### config.mk
export PLATFORM = asap7
export DESIGN_NAME = jt201d_cmd_sequencer
export DESIGN_NICKNAME = d
export VERILOG_FILES = /design/src/rtl/jt201d_pkg.sv /design/src/rtl/jt201d_rsp_tx.sv /design/src/rtl/jt201d_cmd_sequencer.sv
export SDC_FILE = /design/constraint.sdc
export NUM_CORES = 1
export LEC_CHECK = 0
export BUFFER_PORTS_ARGS = -buffer_cell BUFx4_ASAP7_75t_R
export CAP_MARGIN = 40
export CORE_MARGIN = 1
export CORE_UTILIZATION = 40
export CORNER = BC
export CTS_BUF_LIST = BUFx16f_ASAP7_75t_R
export CTS_CLUSTER_DIAMETER = 30
export DETAILED_ROUTE_END_ITERATION = 10
export PLACE_DENSITY = 0.57
export SLEW_MARGIN = 20
export SYNTH_ARGS = -nofsm -noshare
export SYNTH_HDL_FRONTEND = slang
export SYNTH_SLANG_ARGS = --single-unit
### constraint.sdc
# times in ps, capacitances in fF
create_clock -name i_clk_sys -period 740 [get_ports i_clk_sys]
set_input_delay 74 -clock i_clk_sys [delete_from_list [all_inputs] [get_ports i_clk_sys]]
set_output_delay 74 -clock i_clk_sys [all_outputs]
set_load 1 [all_outputs]
### src/rtl/jt201d_pkg.sv
// Shared types, ASCII constants and hex conversion helpers for the JT201D
// command sequencer and its response serializer.
package jt201d_pkg;

    typedef enum logic [3:0] {
        S_IDLE,
        S_OP,
        S_SEP1,
        S_ADDR,
        S_SEP2,
        S_DATA,
        S_CLOSE,
        S_SPI_REQ,
        S_SPI_WAIT,
        S_TX
    } seq_state_t;

    typedef enum logic [1:0] {
        TX_IDLE,
        TX_OPEN,
        TX_DATA,
        TX_CLOSE
    } tx_state_t;

    localparam logic [7:0] CH_LBRACE = 8'h7B;
    localparam logic [7:0] CH_RBRACE = 8'h7D;
    localparam logic [7:0] CH_COLON  = 8'h3A;
    localparam logic [7:0] CH_WR     = 8'h61;
    localparam logic [7:0] CH_RD     = 8'h41;

    // Bit 4 flags a valid hex character, bits 3:0 carry its value.
    function automatic logic [4:0] hex2nib(input logic [7:0] ch);
        logic [4:0] res;
        if (ch >= 8'h30 && ch <= 8'h39) begin
            res = {1'b1, ch[3:0]};
        end else if ((ch >= 8'h41 && ch <= 8'h46) || (ch >= 8'h61 && ch <= 8'h66)) begin
            res = {1'b1, ch[3:0] + 4'd9};
        end else begin
            res = 5'b0_0000;
        end
        return res;
    endfunction

    function automatic logic [7:0] nib2hex(input logic [3:0] nib);
        return (nib < 4'd10) ? (8'h30 + {4'h0, nib}) : (8'h37 + {4'h0, nib});
    endfunction

endpackage

### src/rtl/jt201d_rsp_tx.sv
// Serializes a read result as "{" + upper-case hex digits (MSB first) + "}"
// over a valid/ready byte handshake; pulses done after the closing brace.
module jt201d_rsp_tx
    import jt201d_pkg::*;
#(
    parameter  int DATA_DIGITS = 5,
    localparam int DATA_W      = 4 * DATA_DIGITS
) (
    input  logic              clk,
    input  logic              rst,
    input  logic              start,
    input  logic [DATA_W-1:0] rdata,
    input  logic              tx_ready,
    output logic [7:0]        tx_data,
    output logic              tx_valid,
    output logic              done
);

    localparam int CNT_W = $clog2(DATA_DIGITS + 1);

    tx_state_t         state_r, state_s;
    logic [DATA_W-1:0] shift_r, shift_s;
    logic [CNT_W-1:0]  cnt_r, cnt_s;
    logic [7:0]        data_r, data_s;
    logic              valid_r, valid_s;
    logic              done_r, done_s;

    // Next-state and next-byte selection; a byte advances only on handshake.
    always_comb begin
        state_s = state_r;
        shift_s = shift_r;
        cnt_s   = cnt_r;
        data_s  = data_r;
        valid_s = valid_r;
        done_s  = 1'b0;
        case (state_r)
            TX_IDLE: begin
                if (start) begin
                    state_s = TX_OPEN;
                    shift_s = rdata;
                    cnt_s   = '0;
                    data_s  = CH_LBRACE;
                    valid_s = 1'b1;
                end else begin
                    state_s = TX_IDLE;
                end
            end
            TX_OPEN: begin
                if (tx_ready) begin
                    state_s = TX_DATA;
                    data_s  = nib2hex(shift_r[DATA_W-1 -: 4]);
                    shift_s = shift_r << 4;
                end else begin
                    state_s = TX_OPEN;
                end
            end
            TX_DATA: begin
                if (tx_ready) begin
                    if (cnt_r == CNT_W'(DATA_DIGITS - 1)) begin
                        state_s = TX_CLOSE;
                        data_s  = CH_RBRACE;
                    end else begin
                        data_s  = nib2hex(shift_r[DATA_W-1 -: 4]);
                        shift_s = shift_r << 4;
                        cnt_s   = cnt_r + CNT_W'(1);
                    end
                end else begin
                    state_s = TX_DATA;
                end
            end
            TX_CLOSE: begin
                if (tx_ready) begin
                    state_s = TX_IDLE;
                    data_s  = 8'h00;
                    valid_s = 1'b0;
                    done_s  = 1'b1;
                end else begin
                    state_s = TX_CLOSE;
                end
            end
            default: begin
                state_s = TX_IDLE;
                data_s  = 8'h00;
                valid_s = 1'b0;
            end
        endcase
    end

    // State and output registers.
    always_ff @(posedge clk) begin
        if (rst) begin
            state_r <= TX_IDLE;
            shift_r <= '0;
            cnt_r   <= '0;
            data_r  <= 8'h00;
            valid_r <= 1'b0;
            done_r  <= 1'b0;
        end else begin
            state_r <= state_s;
            shift_r <= shift_s;
            cnt_r   <= cnt_s;
            data_r  <= data_s;
            valid_r <= valid_s;
            done_r  <= done_s;
        end
    end

    assign tx_data  = data_r;
    assign tx_valid = valid_r;
    assign done     = done_r;

endmodule

### src/rtl/jt201d_cmd_sequencer.sv
// Parses "{a|A:AAA:DDDDD}" UART command frames, runs one SPI transaction per
// frame and hands read results to the response serializer.
module jt201d_cmd_sequencer
    import jt201d_pkg::*;
#(
    parameter  int ADDR_DIGITS  = 3,
    parameter  int DATA_DIGITS  = 5,
    parameter  int CHAR_TIMEOUT = 20000,
    parameter  int SPI_TIMEOUT  = 4096,
    localparam int ADDR_W       = 4 * ADDR_DIGITS,
    localparam int DATA_W       = 4 * DATA_DIGITS
) (
    input  logic              i_clk_sys,
    input  logic              i_rst,
    input  logic [7:0]        i_rx_data,
    input  logic              i_rx_valid,
    output logic [7:0]        o_tx_data,
    output logic              o_tx_valid,
    input  logic              i_tx_ready,
    output logic              o_spi_start,
    output logic              o_spi_rw,
    output logic [ADDR_W-1:0] o_spi_addr,
    output logic [DATA_W-1:0] o_spi_wdata,
    input  logic              i_spi_busy,
    input  logic              i_spi_done,
    input  logic [DATA_W-1:0] i_spi_rdata,
    output logic              o_parity,
    output logic              o_err,
    output logic              o_busy
);

    localparam int MAX_DIG = (ADDR_DIGITS > DATA_DIGITS) ? ADDR_DIGITS : DATA_DIGITS;
    localparam int DIG_W   = $clog2(MAX_DIG + 1);
    localparam int CT_W    = $clog2(CHAR_TIMEOUT + 2);
    localparam int ST_W    = $clog2(SPI_TIMEOUT + 1);

    seq_state_t        state_r, state_s;
    logic              rw_r, rw_s;
    logic [ADDR_W-1:0] addr_r, addr_s;
    logic [DATA_W-1:0] data_r, data_s;
    logic [DIG_W-1:0]  dig_r, dig_s;
    logic [CT_W-1:0]   ctmr_r, ctmr_s;
    logic [ST_W-1:0]   stmr_r, stmr_s;
    logic              start_r, start_s;
    logic              err_r, err_s;
    logic              parity_r, parity_s;
    logic              busy_r;
    logic              tx_start_s;
    logic              tx_done_s;
    logic              parse_s;
    logic [4:0]        hex_s;

    function automatic logic parity_of(input logic [DATA_W-1:0] d);
        return ^d;
    endfunction

    // Frame parser, character/SPI timers and SPI handshake sequencing.
    always_comb begin
        state_s    = state_r;
        rw_s       = rw_r;
        addr_s     = addr_r;
        data_s     = data_r;
        dig_s      = dig_r;
        stmr_s     = stmr_r;
        start_s    = 1'b0;
        err_s      = 1'b0;
        parity_s   = parity_r;
        tx_start_s = 1'b0;
        hex_s      = hex2nib(i_rx_data);
        parse_s    = (state_r inside {S_OP, S_SEP1, S_ADDR, S_SEP2, S_DATA, S_CLOSE});
        ctmr_s     = (parse_s && !i_rx_valid) ? ctmr_r + CT_W'(1) : '0;

        // A fresh '{' inside a frame restarts parsing; it outranks every other byte check.
        if (parse_s && i_rx_valid && i_rx_data == CH_LBRACE) begin
            err_s   = 1'b1;
            state_s = S_OP;
        end else if (parse_s && !i_rx_valid && ctmr_r > CT_W'(CHAR_TIMEOUT)) begin
            err_s   = 1'b1;
            ctmr_s  = '0;
            state_s = S_IDLE;
        end else begin
            case (state_r)
                S_IDLE: begin
                    if (i_rx_valid && i_rx_data == CH_LBRACE) state_s = S_OP;
                    else state_s = S_IDLE;
                end
                S_OP: begin
                    if (!i_rx_valid) begin
                        state_s = S_OP;
                    end else if (i_rx_data == CH_WR) begin
                        rw_s = 1'b0; state_s = S_SEP1;
                    end else if (i_rx_data == CH_RD) begin
                        rw_s = 1'b1; state_s = S_SEP1;
                    end else begin
                        err_s = 1'b1; state_s = S_IDLE;
                    end
                end
                S_SEP1, S_SEP2: begin
                    if (!i_rx_valid) begin
                        state_s = state_r;
                    end else if (i_rx_data == CH_COLON) begin
                        dig_s   = '0;
                        state_s = (state_r == S_SEP1) ? S_ADDR : S_DATA;
                    end else begin
                        err_s = 1'b1; state_s = S_IDLE;
                    end
                end
                S_ADDR: begin
                    if (!i_rx_valid) begin
                        state_s = S_ADDR;
                    end else if (!hex_s[4]) begin
                        err_s = 1'b1; state_s = S_IDLE;
                    end else begin
                        addr_s = {addr_r[ADDR_W-5:0], hex_s[3:0]};
                        if (dig_r == DIG_W'(ADDR_DIGITS - 1)) begin
                            dig_s = '0; state_s = S_SEP2;
                        end else begin
                            dig_s = dig_r + DIG_W'(1);
                        end
                    end
                end
                S_DATA: begin
                    if (!i_rx_valid) begin
                        state_s = S_DATA;
                    end else if (!hex_s[4]) begin
                        err_s = 1'b1; state_s = S_IDLE;
                    end else begin
                        data_s = {data_r[DATA_W-5:0], hex_s[3:0]};
                        if (dig_r == DIG_W'(DATA_DIGITS - 1)) begin
                            dig_s = '0; state_s = S_CLOSE;
                        end else begin
                            dig_s = dig_r + DIG_W'(1);
                        end
                    end
                end
                S_CLOSE: begin
                    if (!i_rx_valid) state_s = S_CLOSE;
                    else if (i_rx_data == CH_RBRACE) state_s = S_SPI_REQ;
                    else begin err_s = 1'b1; state_s = S_IDLE; end
                end
                S_SPI_REQ: begin
                    if (!i_spi_busy) begin
                        start_s = 1'b1; stmr_s = '0; state_s = S_SPI_WAIT;
                    end else begin
                        state_s = S_SPI_REQ;
                    end
                end
                // Done is tested before the timeout so a coincident strobe still completes.
                S_SPI_WAIT: begin
                    if (i_spi_done) begin
                        if (rw_r) begin
                            parity_s   = parity_of(i_spi_rdata);
                            tx_start_s = 1'b1;
                            state_s    = S_TX;
                        end else begin
                            state_s = S_IDLE;
                        end
                    end else if (stmr_r == ST_W'(SPI_TIMEOUT)) begin
                        err_s = 1'b1; state_s = S_IDLE;
                    end else begin
                        stmr_s = stmr_r + ST_W'(1);
                    end
                end
                S_TX: begin
                    if (tx_done_s) state_s = S_IDLE;
                    else state_s = S_TX;
                end
                default: begin
                    state_s = S_IDLE;
                end
            endcase
        end
    end

    // Sequencer state and registered outputs.
    always_ff @(posedge i_clk_sys) begin
        if (i_rst) begin
            state_r  <= S_IDLE;
            rw_r     <= 1'b0;
            addr_r   <= '0;
            data_r   <= '0;
            dig_r    <= '0;
            ctmr_r   <= '0;
            stmr_r   <= '0;
            start_r  <= 1'b0;
            err_r    <= 1'b0;
            parity_r <= 1'b0;
            busy_r   <= 1'b0;
        end else begin
            state_r  <= state_s;
            rw_r     <= rw_s;
            addr_r   <= addr_s;
            data_r   <= data_s;
            dig_r    <= dig_s;
            ctmr_r   <= ctmr_s;
            stmr_r   <= stmr_s;
            start_r  <= start_s;
            err_r    <= err_s;
            parity_r <= parity_s;
            busy_r   <= (state_s != S_IDLE);
        end
    end

    jt201d_rsp_tx #(
        .DATA_DIGITS(DATA_DIGITS)
    ) u_rsp_tx (
        .clk      (i_clk_sys),
        .rst      (i_rst),
        .start    (tx_start_s),
        .rdata    (i_spi_rdata),
        .tx_ready (i_tx_ready),
        .tx_data  (o_tx_data),
        .tx_valid (o_tx_valid),
        .done     (tx_done_s)
    );

    assign o_spi_start = start_r;
    assign o_spi_rw    = rw_r;
    assign o_spi_addr  = addr_r;
    assign o_spi_wdata = data_r;
    assign o_parity    = parity_r;
    assign o_err       = err_r;
    assign o_busy      = busy_r;

endmodule

==> flow_summary.toml, run 1 <==
[floorplanning]
initial_core_util = 0.412
dieArea_um2 = 269
core_area_um2 = 201
die_x_um = 16.4
fp-row-count = 52
die_y_um = 16.4
ios = 80

[yosys]
avgSynthCellArea_um2 = 0.130
ys_warn_count = 1
synthSimpleGateAreaFrac = 0.259
synth_xor_area_frac = 0.0639
seq_area_frac_synth = 0.370
synth_top_flop_cell = "DFFHQNx1"
yosys_register_bits = 105
synthCells = 636
postSynthNetCount = 670
synth_comb_area_leader = "simple AND/OR/NAND/NOR gates"
syn_area_um2 = 82.8
ys_async_sr_fraction = 0
synthAdderAreaFrac = 0
yosysUniqueCellTypes = 40
synth_compound_area_frac = 0.224

[cts]
cts_hold_buf = 0
clk_latency_ps = 40
clock_sinks = 105
cts_tree = "built"
postCtsSetupRepairBufs = 0
path_clk_slew_ps = 13
cts-root-buf = "BUFx16f"
numCtsBuffers = 9
htreeDepth = 3
clockBufferDepth = 2
cts_resized = 0

[final_layout]
layout.nets = 723
most-common-layout-cells = "DFFHQNx1, INVx1, BUFx4"
antennaDiodeCount = 0
drive_gt1_frac = 0.375
final_cell_area_um2 = 94.5
mostFrequentLayoutCell = "DFFHQNx1"
area_growth_pct = 14.1
stdcell_count = 797

[sta]
period_share = 0.399
fin_crit_ps = 295
hold_violations = 0
skew_ps = 4.68
fin_tns_setup_ps = 0
grt_setup_unrepaired = "no"
layout_setup_ws_ps = 445
setup_viol = 0
slew_headroom = 0.560
worst_pin_slew_ps = 141
drv_slew = 0
fmax_mhz = 3390

[route]
via_per_inst = 7.01
drtAntennaViolNets = 0
post-route-drc-count = 0
first_iter_violations = 129
first_pass_iters = 3
route.vias.total = 5590
drt-total-wl_mm = 1.49
post_drt_wl_per_cell_um = 1.86

[global_route]
grt_util_m3 = 0.132
overflow = 0
gr-usage-m2 = 0.156
grt_max_degree = 45
m4_usage = 0.0241
grt_pass1_wl_mm = 2.41
top_usage_layer = "M2"
grt_pass1_vias = 5269
grt_usage = 0.0681

[outcome]
status = "complete, no violations"

[critical_path]
crit_type = "reg -> reg"
arrival_ps = 325
worstSetupStartpointType = "flop"
crit_path_end_kind = "flop"
cp_max_fo = 17
cp.required_ps = 770

[power_and_ir_drop]
p_leak_nw = 64.7
p_per_area_nw_per_um2 = 5100
power_mw = 0.481
peakVddDrop_mv = 2.04

[hold_path]
min-delay-path-class = "reg -> reg"

[place]
dp_hpwl_mm = 1.09
port_buffers = 78
gp_congestion = 0.549
pre_cts_ws_ps = 425
dp_cells = 782
placed_cell_area_um2 = 90.4

[run]
drv_cap = 0
## metrics by stage
step	hold WS (ps)	util
after global routing	41.0	0.470
after CTS	39.7	0.470
after floorplan	37.5	-
after global placement	38.6	0.450
after detailed placement	39.2	0.450
final	39.6	0.470
## power by group
| part | internal [mW] | switching, mW |
|---|---|---|
| combinational | 0.0228 | 0.0162 |
| sequential | 0.215 | 0.000169 |
| clock | 0.138 | 0.0891 |
| total | 0.376 | 0.105 |
## layer usage
metal | wire, um | part of all wire
M7 | 0 | 0
M6 | 0 | 0
M4 | 110 | 0.074
M2 | 619 | 0.42
M3 | 705 | 0.47
M5 | 50 | 0.034
## flip-flops by register name, summed over array words and instances (netlist names)
signal             flops
ctmr_r                15
dig_r                  3
o_busy                 1
o_err                  1
o_parity               1
o_spi_addr            12
o_spi_rw               1
o_spi_start            1
o_spi_wdata           20
state_r                4
stmr_r                13
u_rsp_tx.cnt_r         3
u_rsp_tx.done          1
u_rsp_tx.shift_r      20
u_rsp_tx.state_r       2
u_rsp_tx.tx_data       6
u_rsp_tx.tx_valid      1
## cells by family (layout without fill, tap and decap cells)
group | Yosys count | in the layout
simple gates | 231 | 231
compound gates | 151 | 151
buf+inv | 115 | 172
flops | 105 | 105
xor+xnor | 33 | 33
other cells | 1 | 1
## cells in the mapped netlist (15+ instances only)
cell type / instances / area [um^2]
INVx1: 78 / 3.41
AOI211x1: 16 / 2.80
OA211x2: 60 / 7.00
OAI21x1: 16 / 1.87
AND2x2: 28 / 2.45
NAND2x1: 74 / 6.47
AND3x1: 38 / 3.32
BUFx2: 23 / 1.68
XNOR2x2: 25 / 4.01
OA21x2: 21 / 2.14
OR3x1: 16 / 1.40
NOR2x1: 22 / 1.92
DFFHQNx1: 105 / 30.6
AO21x1: 15 / 1.31
## layout make-up
class,instances,area [um^2]
timing repair buffer,79,8.05
fill,980,106
clock buffer,11,3.53
sequential,105,30.6
clock inverter,4,0.554
multi-input combinational,415,45.2
inverter,78,3.41
tie,1,0.0437
tap,104,3.03
## critical path, stage by stage, from the launching register on
cell and delay (ps):
DFFHQNx1 60, INVx1 39, OR5x2 53, NOR2x2 14
AO21x2 23, OAI21x1 50, OAI22x1 21, AND2x2 19
## path summary, 6_finish.rpt
| path | startpoint | slack, ps | cells after the start | to |
|---|---|---|---|---|
| worst min register to register | stmr_r[10] | 40 | 1 | stmr_r[10] |
| worst max register to register | state_r[0] | 445 | 7 | u_rsp_tx.tx_data[1] |
| worst max-delay path | state_r[0] | 445 | 7 | u_rsp_tx.tx_data[1] |
| worst min-delay path | stmr_r[10] | 40 | 1 | stmr_r[10] |
(Power assumes the default switching activity.)
==> run 2, diff against run 1 <==
--- a/config.mk
+++ b/config.mk
@@ -5,6 +5,7 @@
 export SDC_FILE = /design/constraint.sdc
 export NUM_CORES = 1
 export LEC_CHECK = 0
+export ABC_AREA = 1
 export BUFFER_PORTS_ARGS = -buffer_cell BUFx4_ASAP7_75t_R
 export CAP_MARGIN = 40
 export CORE_MARGIN = 1
==> constraint.sdc (replaced) <==
# times in ps, capacitances in fF
create_clock -name i_clk_sys -period 272 [get_ports i_clk_sys]
set_input_delay 27.2 -clock i_clk_sys [delete_from_list [all_inputs] [get_ports i_clk_sys]]
set_output_delay 27.2 -clock i_clk_sys [all_outputs]
set_load 1 [all_outputs]
==> run 2 against run 1 <==
  * Clock power grew to 2.6 times the previous value
  * Via count grew 5.0%
  * Wire length grew 6.2%
  * Worst hold slack lost 34 ps
  * First-iteration DRC count shrank 34%
  * Total power grew to 2.7 times the previous value
  * Sequential power grew to 2.7 times the previous value
  * Critical path depth grew 1
  * Global-route usage grew 0.074 points
  * Cell count grew 16%
  * Maximum frequency grew 20%
==> flow_summary.toml, run 2 <==
[yosys]
synth_top_flop_cell = "DFFHQNx1"
yosys_register_bits = 105
synthCells = 745
synth_top_area_cell = "DFFHQNx1"
synth_area_leaders = "DFFHQNx1, AOI21x1, NAND2x1"
synth_top_cells_by_count = "INVx1, DFFHQNx1, NAND2x1"
yosysUniqueCellTypes = 34
yosysTopAreaCellShare = 0.341
ys_warn_count = 1
postSynthNetCount = 779
synth_most_common_cell = "INVx1"
seq_area_frac_synth = 0.341
avgSynthCellArea_um2 = 0.121
syn_area_um2 = 89.8
ys_async_sr_fraction = 0

[final_layout]
stdcell_count = 926
area_growth_pct = 14.8
fin_util = 0.464
multi_input_area_um2 = 50.5
drive_gt1_frac = 0.276
layout.filler_cells = 1156
antennaDiodeCount = 0
regArea_um2 = 30.6
mostFrequentLayoutCell = "INVx1"
most-common-layout-cells = "INVx1, DFFHQNx1, NAND2x1"
layout.nets = 845

[sta]
worst_pin_slew_ps = 98.3
slew_headroom = 0.693
skew_ps = 3.74
fmax_mhz = 4050
setup_viol = 0
drv_slew = 0
hold_violations = 0
grt_setup_unrepaired = "no"
fin_tns_setup_ps = 0
period_share = 0.908
fin_crit_ps = 247

[power_and_ir_drop]
p_clk_frac = 0.454
intPower_mw = 0.980
share_comb_of_total_power = 0.102
switching_power_mw = 0.333
p_leak_nw = 66.5
power_mw = 1.31
p_sw_frac = 0.254
p_per_area_nw_per_um2 = 12700
peakVddDrop_mv = 5.05
seqPwrFrac = 0.444

[critical_path]
path_common_cell = "NOR2x1"
crit_type = "reg -> reg"
crit_path_end_kind = "flop"
cpPeakStageDelay_ps = 60
cp.required_ps = 302
cp_max_fo = 15
cp-startpoint = "state_r[1]"
timing.rr.start = "state_r[1]"
arrival_ps = 277
crit_slowest_cell = "DFFHQNx1"
path_cells = "NOR2x1, INVx2, AO22x2, NAND2x1, NOR2x1, OA21x2, NOR3x1, AND3x1"
critical_path.top_delay_family = "simple AND/OR/NAND/NOR gates"
worstSetupStartpointType = "flop"
cp_num_buf_inv = 1

[floorplanning]
ios = 80
dieArea_um2 = 288
die_y_um = 17.0
initial_core_util = 0.404
core_area_um2 = 222
fp-row-count = 55
die_x_um = 17.0

[place]
port_buffers = 78
dp_cells = 910
gp_congestion = 0.539
dp_hpwl_mm = 1.24

[cts]
postCtsSetupRepairBufs = 0
htreeDepth = 3
cts-root-buf = "BUFx16f"
clock_sinks = 105
cts_resized = 0
clockBufferDepth = 2
path_clk_slew_ps = 11
clk_latency_ps = 40
cts_hold_buf = 0
numCtsBuffers = 9
cts_tree = "built"

[global_route]
grt_pass1_vias = 5666
overflow = 0
grt_max_degree = 49
grt_usage = 0.0688
grt_pass1_wl_mm = 2.63

[route]
post-route-drc-count = 0
first_pass_iters = 4
drt-total-wl_mm = 1.58
drtAntennaViolNets = 0
route.vias.total = 5869
via_per_inst = 6.34
first_iter_violations = 85
post_drt_wl_per_cell_um = 1.70

[hold_path]
hold_start = "i_rst"
min-delay-path-class = "in -> reg"

[run]
drv_cap = 0

[outcome]
status = "complete, no violations"
-- run 2: cell count changes after synthesis, moves of 10 or more --
cell      delta
OA211x2     -55
XNOR2x2     -22
AOI21x1     +65
AND5x1      -10
AO21x1      +60
AOI211x1    -12
OR3x1       -13
NOR2x1      +31
XOR2x2      +19
INVx1       +38
-- run 2: kinds of logic (layout without fill, tap and decap cells) --
family          count (synthesis)  after routing  synth area share
flops                         105            105             0.341
buf+inv                       154            225            0.0964
other cells                     1              1          0.000487
xor+xnor                       30             30            0.0536
simple gates                  243            243             0.259
compound gates                212            212             0.249
-- run 2: per-stage QoR --
stage	worst slack, ps	hold WS (ps)	cell area, um^2
after floorplan	47.6	27.2	89.8
after global placement	29.9	36.0	98.6
after detailed placement	24.3	36.2	98.6
after CTS	24.9	4.41	103
after global routing	16.7	4.28	103
final	25.1	5.44	103
-- run 2: worst paths after layout --
path                    end  cells after the start  slack (ps)
max reg2reg       ctmr_r[7]                      8          25
max               ctmr_r[7]                      8          25
min reg2reg  o_spi_addr[10]                      1          36
min                   o_err                      2           5
-- run 2: power by group through the flow --
| stage | sequential (mW) | clock, mW | combinational (mW) |
|---|---|---|---|
| 3_3_place_gp | 0.601 | 0 | 0.135 |
| 6_report | 0.583 | 0.597 | 0.134 |
| 3_5_place_dp | 0.601 | 0 | 0.135 |
| 4_1_cts | 0.583 | 0.604 | 0.136 |
| 2_1_floorplan | 0.601 | 0 | 0.108 |
| 5_1_grt | 0.582 | 0.620 | 0.140 |
-- run 2: area by class of cell --
type,instances,area share
Sequential cell,105,0.297
Clock inverter,7,0.0158
Timing Repair Buffer,86,0.0845
Multi-Input combinational cell,485,0.490
Inverter,123,0.0537
Tap cell,110,0.0311
Tie cell,1,0.000424
Clock buffer,9,0.0280
-- run 2: per-layer routing --
| layer | global-route usage | wire length, um | vias up | part of all wire |
|---|---|---|---|---|
| M4 | 0.0197 | 88 | 47 | 0.056 |
| M7 | 0 | 0 | - | 0 |
| M6 | 0 | 0 | 0 | 0 |
| M5 | 0.0157 | 41 | 0 | 0.026 |
| M2 | 0.162 | 683 | 3120 | 0.43 |
| M1 | - | - | 2508 | - |
| M3 | 0.137 | 763 | 194 | 0.48 |
==> run 3, diff against run 2 <==
--- a/config.mk
+++ b/config.mk
@@ -15,6 +15,7 @@
 export CTS_CLUSTER_DIAMETER = 30
 export DETAILED_ROUTE_END_ITERATION = 10
 export PLACE_DENSITY = 0.57
+export RECOVER_POWER = 100
 export SLEW_MARGIN = 20
 export SYNTH_ARGS = -nofsm -noshare
 export SYNTH_HDL_FRONTEND = slang
==> run 3 against run 2 <==
  * Maximum frequency is 1.9% lower
  * Sequential power hardly changed
  * Worst hold slack hardly changed
  * Via count is 0.12% higher
  * Flip-flop and latch count stayed put
  * Largest cell class unchanged
==> flow_summary.toml, run 3 (synthesized netlist as in run 2, its figures left out) <==
[hold_path]
hold_start = "i_rst"
hold_path_depth = 2
hold_end = "o_err"
min-delay-path-class = "in -> reg"

[critical_path]
crit_path_end_kind = "flop"
r2r-end = "ctmr_r[7]"
crit_slowest_cell = "DFFHQNx1"
cpPeakStageDelay_ps = 60
critical_path_depth = 8
path_common_cell = "NOR2x1"
cp.required_ps = 302
crit_type = "reg -> reg"
path_cells = "NOR2x1, INVx1, AO22x2, NAND2x1, NOR2x1, OA21x2, NOR3x1, AND3x1"
reg2reg_depth = 8
reg2reg_slack_ps = 20
cp_max_fo = 15
cp_num_buf_inv = 1
worstSetupStartpointType = "flop"
cp-startpoint = "state_r[1]"
arrival_ps = 282
critical_path.top_delay_family = "simple AND/OR/NAND/NOR gates"
timing.rr.start = "state_r[1]"

[route]
via_per_inst = 6.35
post_drt_wl_per_cell_um = 1.70
drt-total-wl_mm = 1.57
post-route-drc-count = 0
first_pass_iters = 4
first_iter_violations = 68
route.vias.total = 5876
drtAntennaViolNets = 0

[sta]
grt_setup_unrepaired = "no"
fin_crit_ps = 252
worst_pin_slew_ps = 114
period_share = 0.926
setup_viol = 0
hold_violations = 0
fmax_mhz = 3970
drv_slew = 0
layout_setup_ws_ps = 20.2
fin_tns_setup_ps = 0
skew_ps = 3.73
slew_headroom = 0.642

[cts]
path_clk_slew_ps = 11
cts_hold_buf = 0
cts-root-buf = "BUFx16f"
cts_tree = "built"
htreeDepth = 3
clk_latency_ps = 40
cts_resized = 0
clock_sinks = 105
clockBufferDepth = 2
postCtsSetupRepairBufs = 0
numCtsBuffers = 9

[floorplanning]
core_area_um2 = 222
dieArea_um2 = 288
ios = 80
die_x_um = 17.0
initial_core_util = 0.404
fp-row-count = 55
die_y_um = 17.0

[power_and_ir_drop]
p_leak_nw = 66.0
p_per_area_nw_per_um2 = 12800
peakVddDrop_mv = 5.06

[place]
gp_congestion = 0.539
dp_hpwl_mm = 1.24
pre_cts_ws_ps = 24.3
port_buffers = 78

[final_layout]
antennaDiodeCount = 0
drive_gt1_frac = 0.272
mostFrequentLayoutCell = "INVx1"
layout.nets = 845
most-common-layout-cells = "INVx1, DFFHQNx1, NAND2x1"
area_growth_pct = 14.6

[global_route]
grt_pass1_vias = 5666
grt_usage = 0.0688
grt_pass1_wl_mm = 2.63
grt_max_degree = 49
overflow = 0

[run]
drv_cap = 0

[outcome]
status = "complete, no violations"
-- run 3: changes by cell type in the layout (fill, tap and decap cells not counted) --
cell | before | now
NOR2x1 | 53 | 54
BUFx3 | 7 | 3
NOR2x2 | 6 | 5
BUFx2 | 0 | 4
INVx4 | 1 | 0
INVx1 | 116 | 118
INVx2 | 4 | 3
-- run 3: worst reg2reg max path: cells and delay by family, from the launching register on --
kind                   cells  stage delay (ps)
buffers and inverters      1               18
and+or+nand+nor            5              118
AOI/OAI and AO/OA          2               47
DFF                        1               60
-- run 3: how the worst max path moves through the flow --
stage	slack, ps	to
floorplan	48	u_rsp_tx.shift_r[10]
global placement	30	u_rsp_tx.tx_data[1]
detailed placement	24	ctmr_r[1]
finish	20	ctmr_r[7]
CTS	25	u_rsp_tx.tx_data[1]
global route	11	u_rsp_tx.tx_data[1]
-- run 3: power by group --
group | internal [mW] | total (mW) | switching, mW
Combinational | 0.0715 | 0.134 | 0.0626
Clock | 0.326 | 0.597 | 0.271
Sequential | 0.583 | 0.583 | 0.0000251
Total | 0.980 | 1.31 | 0.334
-- run 3: stage by stage --
step	util	std cells	total power, mW	instance area (um^2)	hold WS [ps]
2_1_floorplan	-	745	0.710	89.8	27.2
3_3_place_gp	0.444	910	0.736	98.6	36.0
3_5_place_dp	0.444	910	0.737	98.6	36.2
4_1_cts	0.464	926	1.32	103	4.41
5_1_grt	0.464	926	1.34	103	4.28
6_report	0.464	926	1.31	103	5.43
-- run 3: cell type report --
class | instances | area, um^2
multi-input cells | 485 | 50.4
clock inverters | 7 | 1.63
clock buffers | 9 | 2.89
fillers | 1160 | 119
tie cells | 1 | 0.0437
flip-flops and latches | 105 | 30.6
well taps | 110 | 3.21
inverters | 123 | 5.48
repair buffers | 86 | 8.66
-- run 3: per-layer routing --
layer  global-route usage  wire length [um]  up-vias
M1                      -                 -     2508
M2                  0.162               679     3105
M3                  0.137               763      214
M4                 0.0197                88       49
M5                 0.0157                41        0
M6                      0                 0        0
M7                      0                 0        -
